[src/rtl/lab_4_seg_display.sv]
// Two-digit multiplexed 7-segment driver for a 0..15 count; the count is re-sampled once per
// refresh frame so the two digits always belong to the same value.
module lab_4_seg_display #(
    parameter int REFRESH_DIV = 100000,
    parameter bit BLANK_LZ    = 1'b1
) (
    input  logic       clk,
    input  logic       reset,
    input  logic [3:0] count,
    output logic [6:0] seg,
    output logic [3:0] an,
    output logic       dp,
    output logic       frame_tick,
    output logic       dbg_state_o
);
    localparam int DW = (REFRESH_DIV > 1) ? $clog2(REFRESH_DIV) : 1;

    typedef enum logic {ONES = 1'b0, TENS = 1'b1} slot_e;

    slot_e         state_q, state_d;
    logic [DW-1:0] div_q, div_d;
    logic [3:0]    count_q, count_d;
    logic          frame_tick_q, frame_tick_d;
    logic [3:0]    an_q, an_d;
    logic [6:0]    seg_q, seg_d;
    logic          slot_tick;
    logic          frame_edge;
    logic          tens;
    logic [3:0]    ones;

    function automatic logic [6:0] decode(input logic [3:0] digit);
        case (digit)
            4'd0:    decode = 7'b1000000;
            4'd1:    decode = 7'b1111001;
            4'd2:    decode = 7'b0100100;
            4'd3:    decode = 7'b0110000;
            4'd4:    decode = 7'b0011001;
            4'd5:    decode = 7'b0010010;
            4'd6:    decode = 7'b0000010;
            4'd7:    decode = 7'b1111000;
            4'd8:    decode = 7'b0000000;
            4'd9:    decode = 7'b0010000;
            default: decode = 7'b1111111;
        endcase
    endfunction

    assign slot_tick  = (div_q == DW'(REFRESH_DIV - 1));
    assign frame_edge = slot_tick && (state_q == TENS);
    assign div_d      = slot_tick ? '0 : div_q + DW'(1);

    // Frame sampling: count is only captured when the TENS slot ends.
    assign count_d      = frame_edge ? count : count_q;
    assign frame_tick_d = frame_edge;

    assign tens = (count_q >= 4'd10);
    assign ones = tens ? count_q - 4'd10 : count_q;

    always_ff @(posedge clk) begin
        if (reset) begin
            state_q <= ONES;
        end else begin
            state_q <= state_d;
        end
    end

    always_comb begin
        state_d = state_q;
        if (slot_tick) begin
            case (state_q)
                ONES:    state_d = TENS;
                TENS:    state_d = ONES;
                default: state_d = ONES;
            endcase
        end
    end

    always_comb begin
        an_d  = 4'b1110;
        seg_d = decode(ones);
        if (state_q == TENS) begin
            if (!tens && BLANK_LZ) begin
                an_d  = 4'b1111;
                seg_d = 7'b1111111;
            end else begin
                an_d  = 4'b1101;
                seg_d = decode({3'b000, tens});
            end
        end
    end

    always_ff @(posedge clk) begin
        if (reset) begin
            div_q        <= '0;
            count_q      <= 4'd0;
            frame_tick_q <= 1'b0;
            an_q         <= 4'b1111;
            seg_q        <= 7'b1111111;
        end else begin
            div_q        <= div_d;
            count_q      <= count_d;
            frame_tick_q <= frame_tick_d;
            an_q         <= an_d;
            seg_q        <= seg_d;
        end
    end

    assign seg         = seg_q;
    assign an          = an_q;
    assign dp          = 1'b1;
    assign frame_tick  = frame_tick_q;
    assign dbg_state_o = state_q;
endmodule

[config.mk]
export PLATFORM = asap7
export DESIGN_NAME = lab_4_seg_display
export DESIGN_NICKNAME = d
export VERILOG_FILES = /design/src/rtl/lab_4_seg_display.sv
export SDC_FILE = /design/constraint.sdc
export NUM_CORES = 1
export LEC_CHECK = 0
export BUFFER_PORTS_ARGS = -buffer_cell BUFx2_ASAP7_75t_R
export CORE_MARGIN = 0.5
export CORE_UTILIZATION = 30
export CORNER = BC
export CTS_CLUSTER_DIAMETER = 5
export DETAILED_ROUTE_END_ITERATION = 8
export GPL_TIMING_DRIVEN = 1
export PLACE_DENSITY = 0.5
export SLEW_MARGIN = 20
export SYNTH_ARGS = -nofsm -noshare
export SYNTH_HDL_FRONTEND = slang
export SYNTH_SLANG_ARGS = --single-unit
[constraint.sdc]
# times in ps, capacitances in fF
create_clock -name clk -period 360 [get_ports clk]
set_input_delay 54 -clock clk [delete_from_list [all_inputs] [get_ports clk]]
set_output_delay 54 -clock clk [all_outputs]
set_load 2 [all_outputs]
==> impl_metrics.env, run 1 <==
export IMPL_status="completed"
export IMPL_insertion_delay_ps=38
export IMPL_dp_hpwl_um=255
export IMPL_initial_core_util_pct=30.9
export IMPL_drc_errors=0
export IMPL_fp_dieH_um=9.52
export IMPL_stdcell_count=245
export IMPL_grt_first_pass_wirelength_um=559
export IMPL_post_cts_resized=0
export IMPL_worst_pin_slew_ps=62.3
export IMPL_powerDensity_nw_per_um2=9340
export IMPL_die_area_um2=90.5
export IMPL_cp_num_buf_inv=0
export IMPL_cp_top_family="simple AND/OR/NAND/NOR gates"
export IMPL_drive_above_1_share_pct=28.4
export IMPL_leakage_nw=13.7
export IMPL_dpl_cell_area_um2=24.0
export IMPL_drv_slew=0
export IMPL_place_inst=237
export IMPL_htreeDepth=2
export IMPL_startpoint_type="flop"
export IMPL_numPortBuffers=16
export IMPL_grt_pass1_vias=1327
export IMPL_hold_class="in -> reg"
export IMPL_numCtsBuffers=5
export IMPL_pin_count=20
export IMPL_cts_root_buf="BUFx2"
export IMPL_syn_inst=168
export IMPL_setup_tns_ps=0
export IMPL_fin_nets=188
export IMPL_stdcell_area_um2=24.6
export IMPL_ir_drop_v=0.00192
export IMPL_cts_setup_buffers=0
export IMPL_hold_violations=0
export IMPL_rows=31
export IMPL_endpoint_kind="flop"
export IMPL_via_count=1360
export IMPL_routed_via_density=5.55
export IMPL_maxSlewHeadroom_pct=80.5
export IMPL_clk_path_buf_depth=2
export IMPL_cp_data_required_time_ps=397
export IMPL_die_w_um=9.52
export IMPL_finClkSkew_ps=2.98
export IMPL_clk_pin_slew_ps=24
export IMPL_period_share_pct=62.9
export IMPL_wl_m4_um=17
export IMPL_setup_violations=0
export IMPL_slowest_delay_ps=58
export IMPL_drt_pass1_iter_count=4
export IMPL_yosysUniqueCellTypes=27
export IMPL_path_max_fanout=14
export IMPL_ys_ff_latch=32
export IMPL_final_cell_mix="DFFHQNx1 (32), INVx1 (29), BUFx2 (21)"
export IMPL_drt_iter0_markers=23
export IMPL_drv_cap=0
export IMPL_wl_m3_um=176
export IMPL_rsz0062_at_grt="false"
export IMPL_cts_sinks=32
export IMPL_drt_total_wl_um=333
export IMPL_wl_per_cell_um=1.36
export IMPL_grt_max_degree=15
export IMPL_core_um2=70.5
export IMPL_antenna_left=0
export IMPL_min_period_ps=226
export IMPL_mostFrequentLayoutCell="DFFHQNx1"
export IMPL_grt_ovfl_total=0
export IMPL_worst_ep_arrival_time_ps=263
export IMPL_fmax_mhz=4420
export IMPL_diodes=0
export IMPL_syn_area_per_cell_um2=0.129
export IMPL_cts_tree="built"
export IMPL_cts_hold_buf=0
export IMPL_path_cells="OR5x1, OR4x2, OA31x2, OA211x2"
export IMPL_track_usage_pct=4.95
export IMPL_gp_congestion=0.492
export IMPL_m2Wirelength_um=125
export IMPL_slowest_stage="OR5x1"
export IMPL_crit_type="reg -> reg"
export IMPL_ys_seq_area_share_pct=42.9
export IMPL_area_growth_pct=13.2
export IMPL_top_layer="M5"
export IMPL_netlist_area_um2=21.8
export IMPL_yosys_warnings=1
final timing paths:
check	start	endpoint	slack [ps]	cells past startpoint
setup / recovery	div_q[0]$_SDFF_PP0_	div_q[15]$_SDFF_PP0_	134	4
hold / removal	reset	dbg_state_o$_SDFFE_PP0P_	26	2
hold reg to reg	div_q[4]$_SDFF_PP0_	div_q[4]$_SDFF_PP0_	45	2
setup reg to reg	div_q[0]$_SDFF_PP0_	div_q[15]$_SDFF_PP0_	134	4
area by class of cell:
type	count	area, um^2
fill	336	45.9
multi-input combinational	95	10.2
sequential	32	9.33
tap	62	1.81
inverter	29	1.27
timing repair buffer	16	1.17
clock buffer	7	0.598
tie	3	0.131
clock inverter	1	0.0729
power breakdown:
part	total (mW)	internal [mW]	switching [mW]
Clock	0.0817	0.0335	0.0482
Combinational	0.0120	0.00602	0.00593
Sequential	0.136	0.135	0.00186
Total	0.230	0.174	0.0560
per-layer routing:
metal / vias to the layer above / GRT usage, %
M7: - / 0
M6: 0 / 0
M5: 0 / 2.06
M4: 19 / 1.89
M3: 40 / 10.6
M2: 706 / 9.55
M1: 595 / -
worst reg2reg max path: stages (launching register included):
cell	delay, ps
DFFHQNx1	51
OR5x1	59
OR4x2	46
OA31x2	33
OA211x2	37
state kept, by name, indices dropped and copies added (netlist names):
name,flops
seg,7
dbg_state_o,1
count_q,4
an,2
div_q,17
frame_tick,1
metrics by stage:
step	hold WS [ps]	util, %	setup WS, ps	total power, mW
after floorplan	43.5	-	172	0.151
after global placement	45.4	34.0	133	0.154
after detailed placement	44.8	34.0	131	0.154
after CTS	25.3	34.9	134	0.231
after global routing	24.4	34.9	126	0.235
final	25.6	34.9	134	0.230
cells in the mapped netlist:
cell / instances / share of area [%]
DFFHQNx1: 32 / 43
INVx1: 29 / 5.8
OA211x2: 7 / 3.8
AOI211x1: 1 / 0.80
OA31x2: 2 / 2.0
AND2x2: 7 / 2.8
BUFx4f: 1 / 0.54
NOR2x1: 1 / 0.40
AND5x1: 2 / 1.1
AO21x1: 5 / 2.0
AO221x1: 2 / 1.3
OR2x2: 3 / 1.2
BUFx3: 1 / 0.40
OR4x1: 7 / 3.3
XNOR2x2: 4 / 2.9
MAJx2: 1 / 0.60
OR3x1: 9 / 3.6
OR4x2: 1 / 0.54
BUFx2: 9 / 3.0
OAI21x1: 8 / 4.3
AND3x1: 12 / 4.8
AND4x1: 3 / 1.4
NOR3x1: 1 / 0.74
OR5x1: 6 / 3.2
NAND2x1: 10 / 4.0
XOR2x2: 3 / 2.2
TIEHIx1: 1 / 0.20
kinds of logic after synthesis:
logic type | after synthesis | synth area share, %
other | 1 | 0.201
AO/OA/AOI/OAI | 25 | 14.2
AND/OR/NAND/NOR | 62 | 27.1
flip-flops | 32 | 42.9
XOR/XNOR | 7 | 5.16
buffers and inverters | 40 | 9.79
adder cells (fa/ha/maj) | 1 | 0.603
(Power assumes the default switching activity.)
==> inputs of run 2 (changes only) <==
--- a/config.mk
+++ b/config.mk
@@ -12,7 +12,7 @@
 export CTS_CLUSTER_DIAMETER = 5
 export DETAILED_ROUTE_END_ITERATION = 8
 export GPL_TIMING_DRIVEN = 1
-export PLACE_DENSITY = 0.5
+export PLACE_DENSITY = 0.51
 export SLEW_MARGIN = 20
 export SYNTH_ARGS = -nofsm -noshare
 export SYNTH_HDL_FRONTEND = slang
==> constraint.sdc (replaced) <==
# times in ps, capacitances in fF
create_clock -name clk -period 185 [get_ports clk]
set_input_delay 27.75 -clock clk [delete_from_list [all_inputs] [get_ports clk]]
set_output_delay 27.75 -clock clk [all_outputs]
set_load 2 [all_outputs]
==> impl_metrics.env, run 2 (synthesis gave the netlist of run 1 again) <==
export IMPL_gp_congestion=0.498
export IMPL_powerDensity_nw_per_um2=19300
export IMPL_grt_ovfl_total=0
export IMPL_swShare_pct=21.1
export IMPL_pwr_share_comb_pct=5.9
export IMPL_rsz0062_at_grt="false"
export IMPL_reg2reg_setup_slack_ps=4
export IMPL_hold_class="in -> reg"
export IMPL_clk_pin_slew_ps=22
export IMPL_antenna_left=0
export IMPL_clk_path_buf_depth=2
export IMPL_status="completed"
export IMPL_rows=31
export IMPL_fillerInstances=370
export IMPL_period_share_pct=97.7
export IMPL_fmax_mhz=5530
export IMPL_setup_tns_ps=0
export IMPL_initial_core_util_pct=30.9
export IMPL_die_w_um=9.52
export IMPL_cts_setup_buffers=0
export IMPL_die_area_um2=90.5
export IMPL_htreeDepth=2
export IMPL_final_cell_mix="DFFHQNx1 (32), INVx1 (29), BUFx2 (22)"
export IMPL_fin_nets=203
export IMPL_numCtsBuffers=5
export IMPL_drv_slew=0
export IMPL_stdcell_area_um2=26.2
export IMPL_routed_via_density=5.60
export IMPL_pwr_share_clk_pct=42.0
export IMPL_dp_hpwl_um=257
export IMPL_p_seq_share_pct=52.0
export IMPL_fp_dieH_um=9.52
export IMPL_leakage_nw=15.8
export IMPL_cts_root_buf="BUFx2"
export IMPL_drt_total_wl_um=334
export IMPL_track_usage_pct=4.98
export IMPL_drive_above_1_share_pct=34.3
export IMPL_min_period_ps=181
export IMPL_core_um2=70.5
export IMPL_grt_first_pass_wirelength_um=560
export IMPL_drc_errors=0
export IMPL_cp_data_required_time_ps=216
export IMPL_setup_violations=0
export IMPL_drt_iter0_markers=12
export IMPL_drv_cap=0
export IMPL_cts_sinks=32
export IMPL_p_sw_mw=0.107
export IMPL_largest_reg_flops=17
export IMPL_dpl_cell_area_um2=25.2
export IMPL_startpoint_type="flop"
export IMPL_endpoint_kind="flop"
export IMPL_grt_max_degree=11
export IMPL_drt_pass1_iter_count=2
export IMPL_worst_ep_arrival_time_ps=212
export IMPL_insertion_delay_ps=39
export IMPL_crit_type="reg -> reg"
export IMPL_mostFrequentLayoutCell="DFFHQNx1"
export IMPL_diodes=0
export IMPL_maxSlewHeadroom_pct=81.7
export IMPL_wl_per_cell_um=1.28
export IMPL_hold_violations=0
export IMPL_finClkSkew_ps=4.06
export IMPL_hold_slack_ps=12.8
export IMPL_top_register="div_q"
export IMPL_cts_tree="built"
export IMPL_numPortBuffers=16
export IMPL_pin_count=20
export IMPL_worst_pin_slew_ps=58.5
export IMPL_via_count=1457
export IMPL_grt_pass1_vias=1343
export IMPL_area_growth_pct=20.5
export IMPL_ir_drop_v=0.00333
export IMPL_internal_power_mw=0.400
export IMPL_path_max_fanout=9
## run 2: cell types whose count changed in the layout (fill, tap and decap cells not counted), sizes merged
| cell | previous run | this run |
|---|---|---|
| BUF | 23 | 39 |
| INV | 30 | 29 |
## run 2: layer usage
metal | wire, um | vias to the layer above | GRT usage [%]
M7 | 0 | - | 0
M6 | 0 | 0 | 0
M5 | 8 | 0 | 1.48
M4 | 22 | 16 | 1.93
M3 | 167 | 55 | 10.3
M2 | 135 | 761 | 10.5
M1 | - | 625 | -
## run 2: path summary, 6_finish.rpt
check                                        startpoint                        to  cells after the start
worst max-delay path                div_q[1]$_SDFF_PP0_      div_q[12]$_SDFF_PP0_                      5
worst min-delay path                              reset  dbg_state_o$_SDFFE_PP0P_                      3
worst min register to register  count_q[3]$_SDFFE_PP0P_         seg[5]$_SDFF_PP1_                      2
worst max register to register      div_q[1]$_SDFF_PP0_      div_q[12]$_SDFF_PP0_                      5
## run 2: final cells by class
cell class                 instances  area (um^2)  area share, %
multi-input combinational         95         10.3           39.2
tie                                3        0.131          0.501
timing repair buffer              31         2.46           9.40
sequential                        32         9.33           35.6
inverter                          29         1.27           4.84
tap                               62         1.81           6.90
clock buffer                       8        0.948           3.62
## run 2: power groups by stage
stage / Clock, mW / Sequential [mW] / Combinational [mW]
after floorplan: 0 / 0.275 / 0.0179
after global placement: 0 / 0.274 / 0.0300
after detailed placement: 0 / 0.274 / 0.0299
after CTS: 0.217 / 0.264 / 0.0299
after global routing: 0.225 / 0.264 / 0.0317
final: 0.213 / 0.264 / 0.0301
## run 2: timing repair
item	CTS	global route
endpoints found under the setup margin	0	7
hold buffers	0	1
resized for setup	0	0
endpoints found under the hold margin	0	1
## run 2: per-stage QoR
| stage | util, % | setup slack (ps) | total power, mW | cells |
|---|---|---|---|---|
| after detailed placement | 35.7 | 0.633 | 0.304 | 251 |
| after CTS | 37.1 | 3.15 | 0.511 | 259 |
| after floorplan | - | 0.254 | 0.293 | 170 |
| final | 37.2 | 4.22 | 0.507 | 260 |
| after global routing | 37.2 | 0.343 | 0.521 | 260 |
| after global placement | 35.7 | 0.882 | 0.304 | 251 |
## run 2: worst max-delay path, cell delays in order (launching register included)
cell and delay (ps):
DFFHQNx1 40, OR5x1 40, BUFx3 22, OR3x2 33, XNOR2x2 23, AND2x2 14
==> inputs of run 3 (changes only) <==
--- a/config.mk
+++ b/config.mk
@@ -5,7 +5,7 @@
 export SDC_FILE = /design/constraint.sdc
 export NUM_CORES = 1
 export LEC_CHECK = 0
-export BUFFER_PORTS_ARGS = -buffer_cell BUFx2_ASAP7_75t_R
+export BUFFER_PORTS_ARGS = -buffer_cell BUFx4_ASAP7_75t_R
 export CORE_MARGIN = 0.5
 export CORE_UTILIZATION = 30
 export CORNER = BC
==> impl_metrics.env, run 3 (synthesis gave the netlist of run 1 again) <==
export IMPL_startpoint_type="flop"
export IMPL_mostFrequentLayoutCell="DFFHQNx1"
export IMPL_reg2reg_setup_slack_ps=6
export IMPL_rows=31
export IMPL_path_max_fanout=7
export IMPL_track_usage_pct=5.06
export IMPL_hold_class="in -> reg"
export IMPL_cts_sinks=32
export IMPL_clk_path_buf_depth=2
export IMPL_initial_core_util_pct=30.9
export IMPL_drt_iter0_markers=12
export IMPL_pin_count=20
export IMPL_final_cell_mix="DFFHQNx1 (32), INVx1 (29), BUFx4 (16)"
export IMPL_routed_via_density=5.61
export IMPL_setup_tns_ps=0
export IMPL_worst_ep_arrival_time_ps=216
export IMPL_core_um2=70.5
export IMPL_clk_pin_slew_ps=21
export IMPL_die_w_um=9.52
export IMPL_maxSlewHeadroom_pct=81.9
export IMPL_antenna_left=0
export IMPL_drv_cap=0
export IMPL_worst_pin_slew_ps=57.8
export IMPL_cp_data_required_time_ps=222
export IMPL_crit_type="reg -> reg"
export IMPL_htreeDepth=2
export IMPL_fin_nets=200
export IMPL_ff2ff_path_depth=5
export IMPL_stdcell_area_um2=26.4
export IMPL_dp_hpwl_um=272
export IMPL_numPortBuffers=16
export IMPL_rsz0062_at_grt="false"
export IMPL_insertion_delay_ps=37
export IMPL_grt_first_pass_wirelength_um=570
export IMPL_endpoint_kind="flop"
export IMPL_numCtsBuffers=5
export IMPL_largest_reg_flops=17
export IMPL_dpl_cell_area_um2=25.5
export IMPL_reg2reg_from="div_q[4]$_SDFF_PP0_"
export IMPL_finClkSkew_ps=2.43
export IMPL_drive_above_1_share_pct=33.5
export IMPL_powerDensity_nw_per_um2=17500
export IMPL_grt_pass1_vias=1369
export IMPL_drc_errors=0
export IMPL_leakage_nw=16.1
export IMPL_status="completed"
export IMPL_hold_slack_ps=3.03
export IMPL_drt_pass1_iter_count=3
export IMPL_diodes=0
export IMPL_hold_violations=0
export IMPL_fmax_mhz=5570
export IMPL_cts_tree="built"
export IMPL_critical_path_startpoint="div_q[4]$_SDFF_PP0_"
export IMPL_drv_slew=0
export IMPL_cts_root_buf="BUFx2"
export IMPL_period_share_pct=97.0
export IMPL_gp_congestion=0.503
export IMPL_area_growth_pct=21.3
export IMPL_grt_ovfl_total=0
export IMPL_top_register="div_q"
export IMPL_cts_hold_buf=0
export IMPL_r2r_end="div_q[12]$_SDFF_PP0_"
export IMPL_finalPower_mw=0.461
export IMPL_ir_drop_v=0.00355
export IMPL_endpoint="div_q[12]$_SDFF_PP0_"
export IMPL_min_period_ps=179
export IMPL_wl_per_cell_um=1.34
export IMPL_hold_depth=2
export IMPL_fp_dieH_um=9.52
export IMPL_cts_setup_buffers=0
export IMPL_setup_violations=0
export IMPL_die_area_um2=90.5
export IMPL_grt_max_degree=11
export IMPL_via_count=1435
export IMPL_drt_total_wl_um=344
-- run 3: power by group --
group / total (mW) / leakage (nW) / internal (mW) / switching (mW)
clock: 0.164 / 0.489 / 0.0796 / 0.0846
combinational: 0.0326 / 10.5 / 0.0186 / 0.0140
sequential: 0.264 / 5.08 / 0.262 / 0.00185
total: 0.461 / 16.1 / 0.360 / 0.100
-- run 3: through the flow --
step	setup WS (ps)	cells	util [%]
finish	5.57	256	37.4
global route	0.320	256	37.4
CTS	3.92	256	37.2
detailed placement	3.28	249	36.2
global placement	5.27	249	36.2
floorplan	0.254	170	-
-- run 3: how the worst min path moves through the flow --
stage           from                  endpoint
6_report       reset  dbg_state_o$_SDFFE_PP0P_
5_1_grt        reset  dbg_state_o$_SDFFE_PP0P_
3_3_place_gp   reset  dbg_state_o$_SDFFE_PP0P_
2_1_floorplan  reset  dbg_state_o$_SDFFE_PP0P_
3_5_place_dp   reset  dbg_state_o$_SDFFE_PP0P_
4_1_cts        reset  dbg_state_o$_SDFFE_PP0P_
-- run 3: timing repair --
action,CTS,global route
setup endpoints to repair,0,4
resized for setup,0,1
endpoints found under the hold margin,0,0
-- run 3: critical path: stages (launching register included) --
cell and delay, ps:
DFFHQNx1 41, OR5x1 40, OR4x2 40, OA31x2 23, BUFx3 18, AND2x2 17
-- run 3: cell type report --
type / instances / area, um^2
clock buffer: 7 / 0.671
fill: 330 / 44.1
inverter: 29 / 1.27
multi-input combinational: 95 / 10.4
sequential: 32 / 9.33
tap: 62 / 1.81
tie: 3 / 0.131
timing repair buffer: 28 / 2.74
-- run 3: metal layers --
layer	up-vias	routed length (um)	share of wire (%)	track usage [%]
M1	618	-	-	-
M2	742	127	37	9.46
M3	59	182	53	11.1
M4	16	22	6.4	2.12
M5	0	12	3.5	1.87
M6	0	0	0	0
M7	-	0	0	0
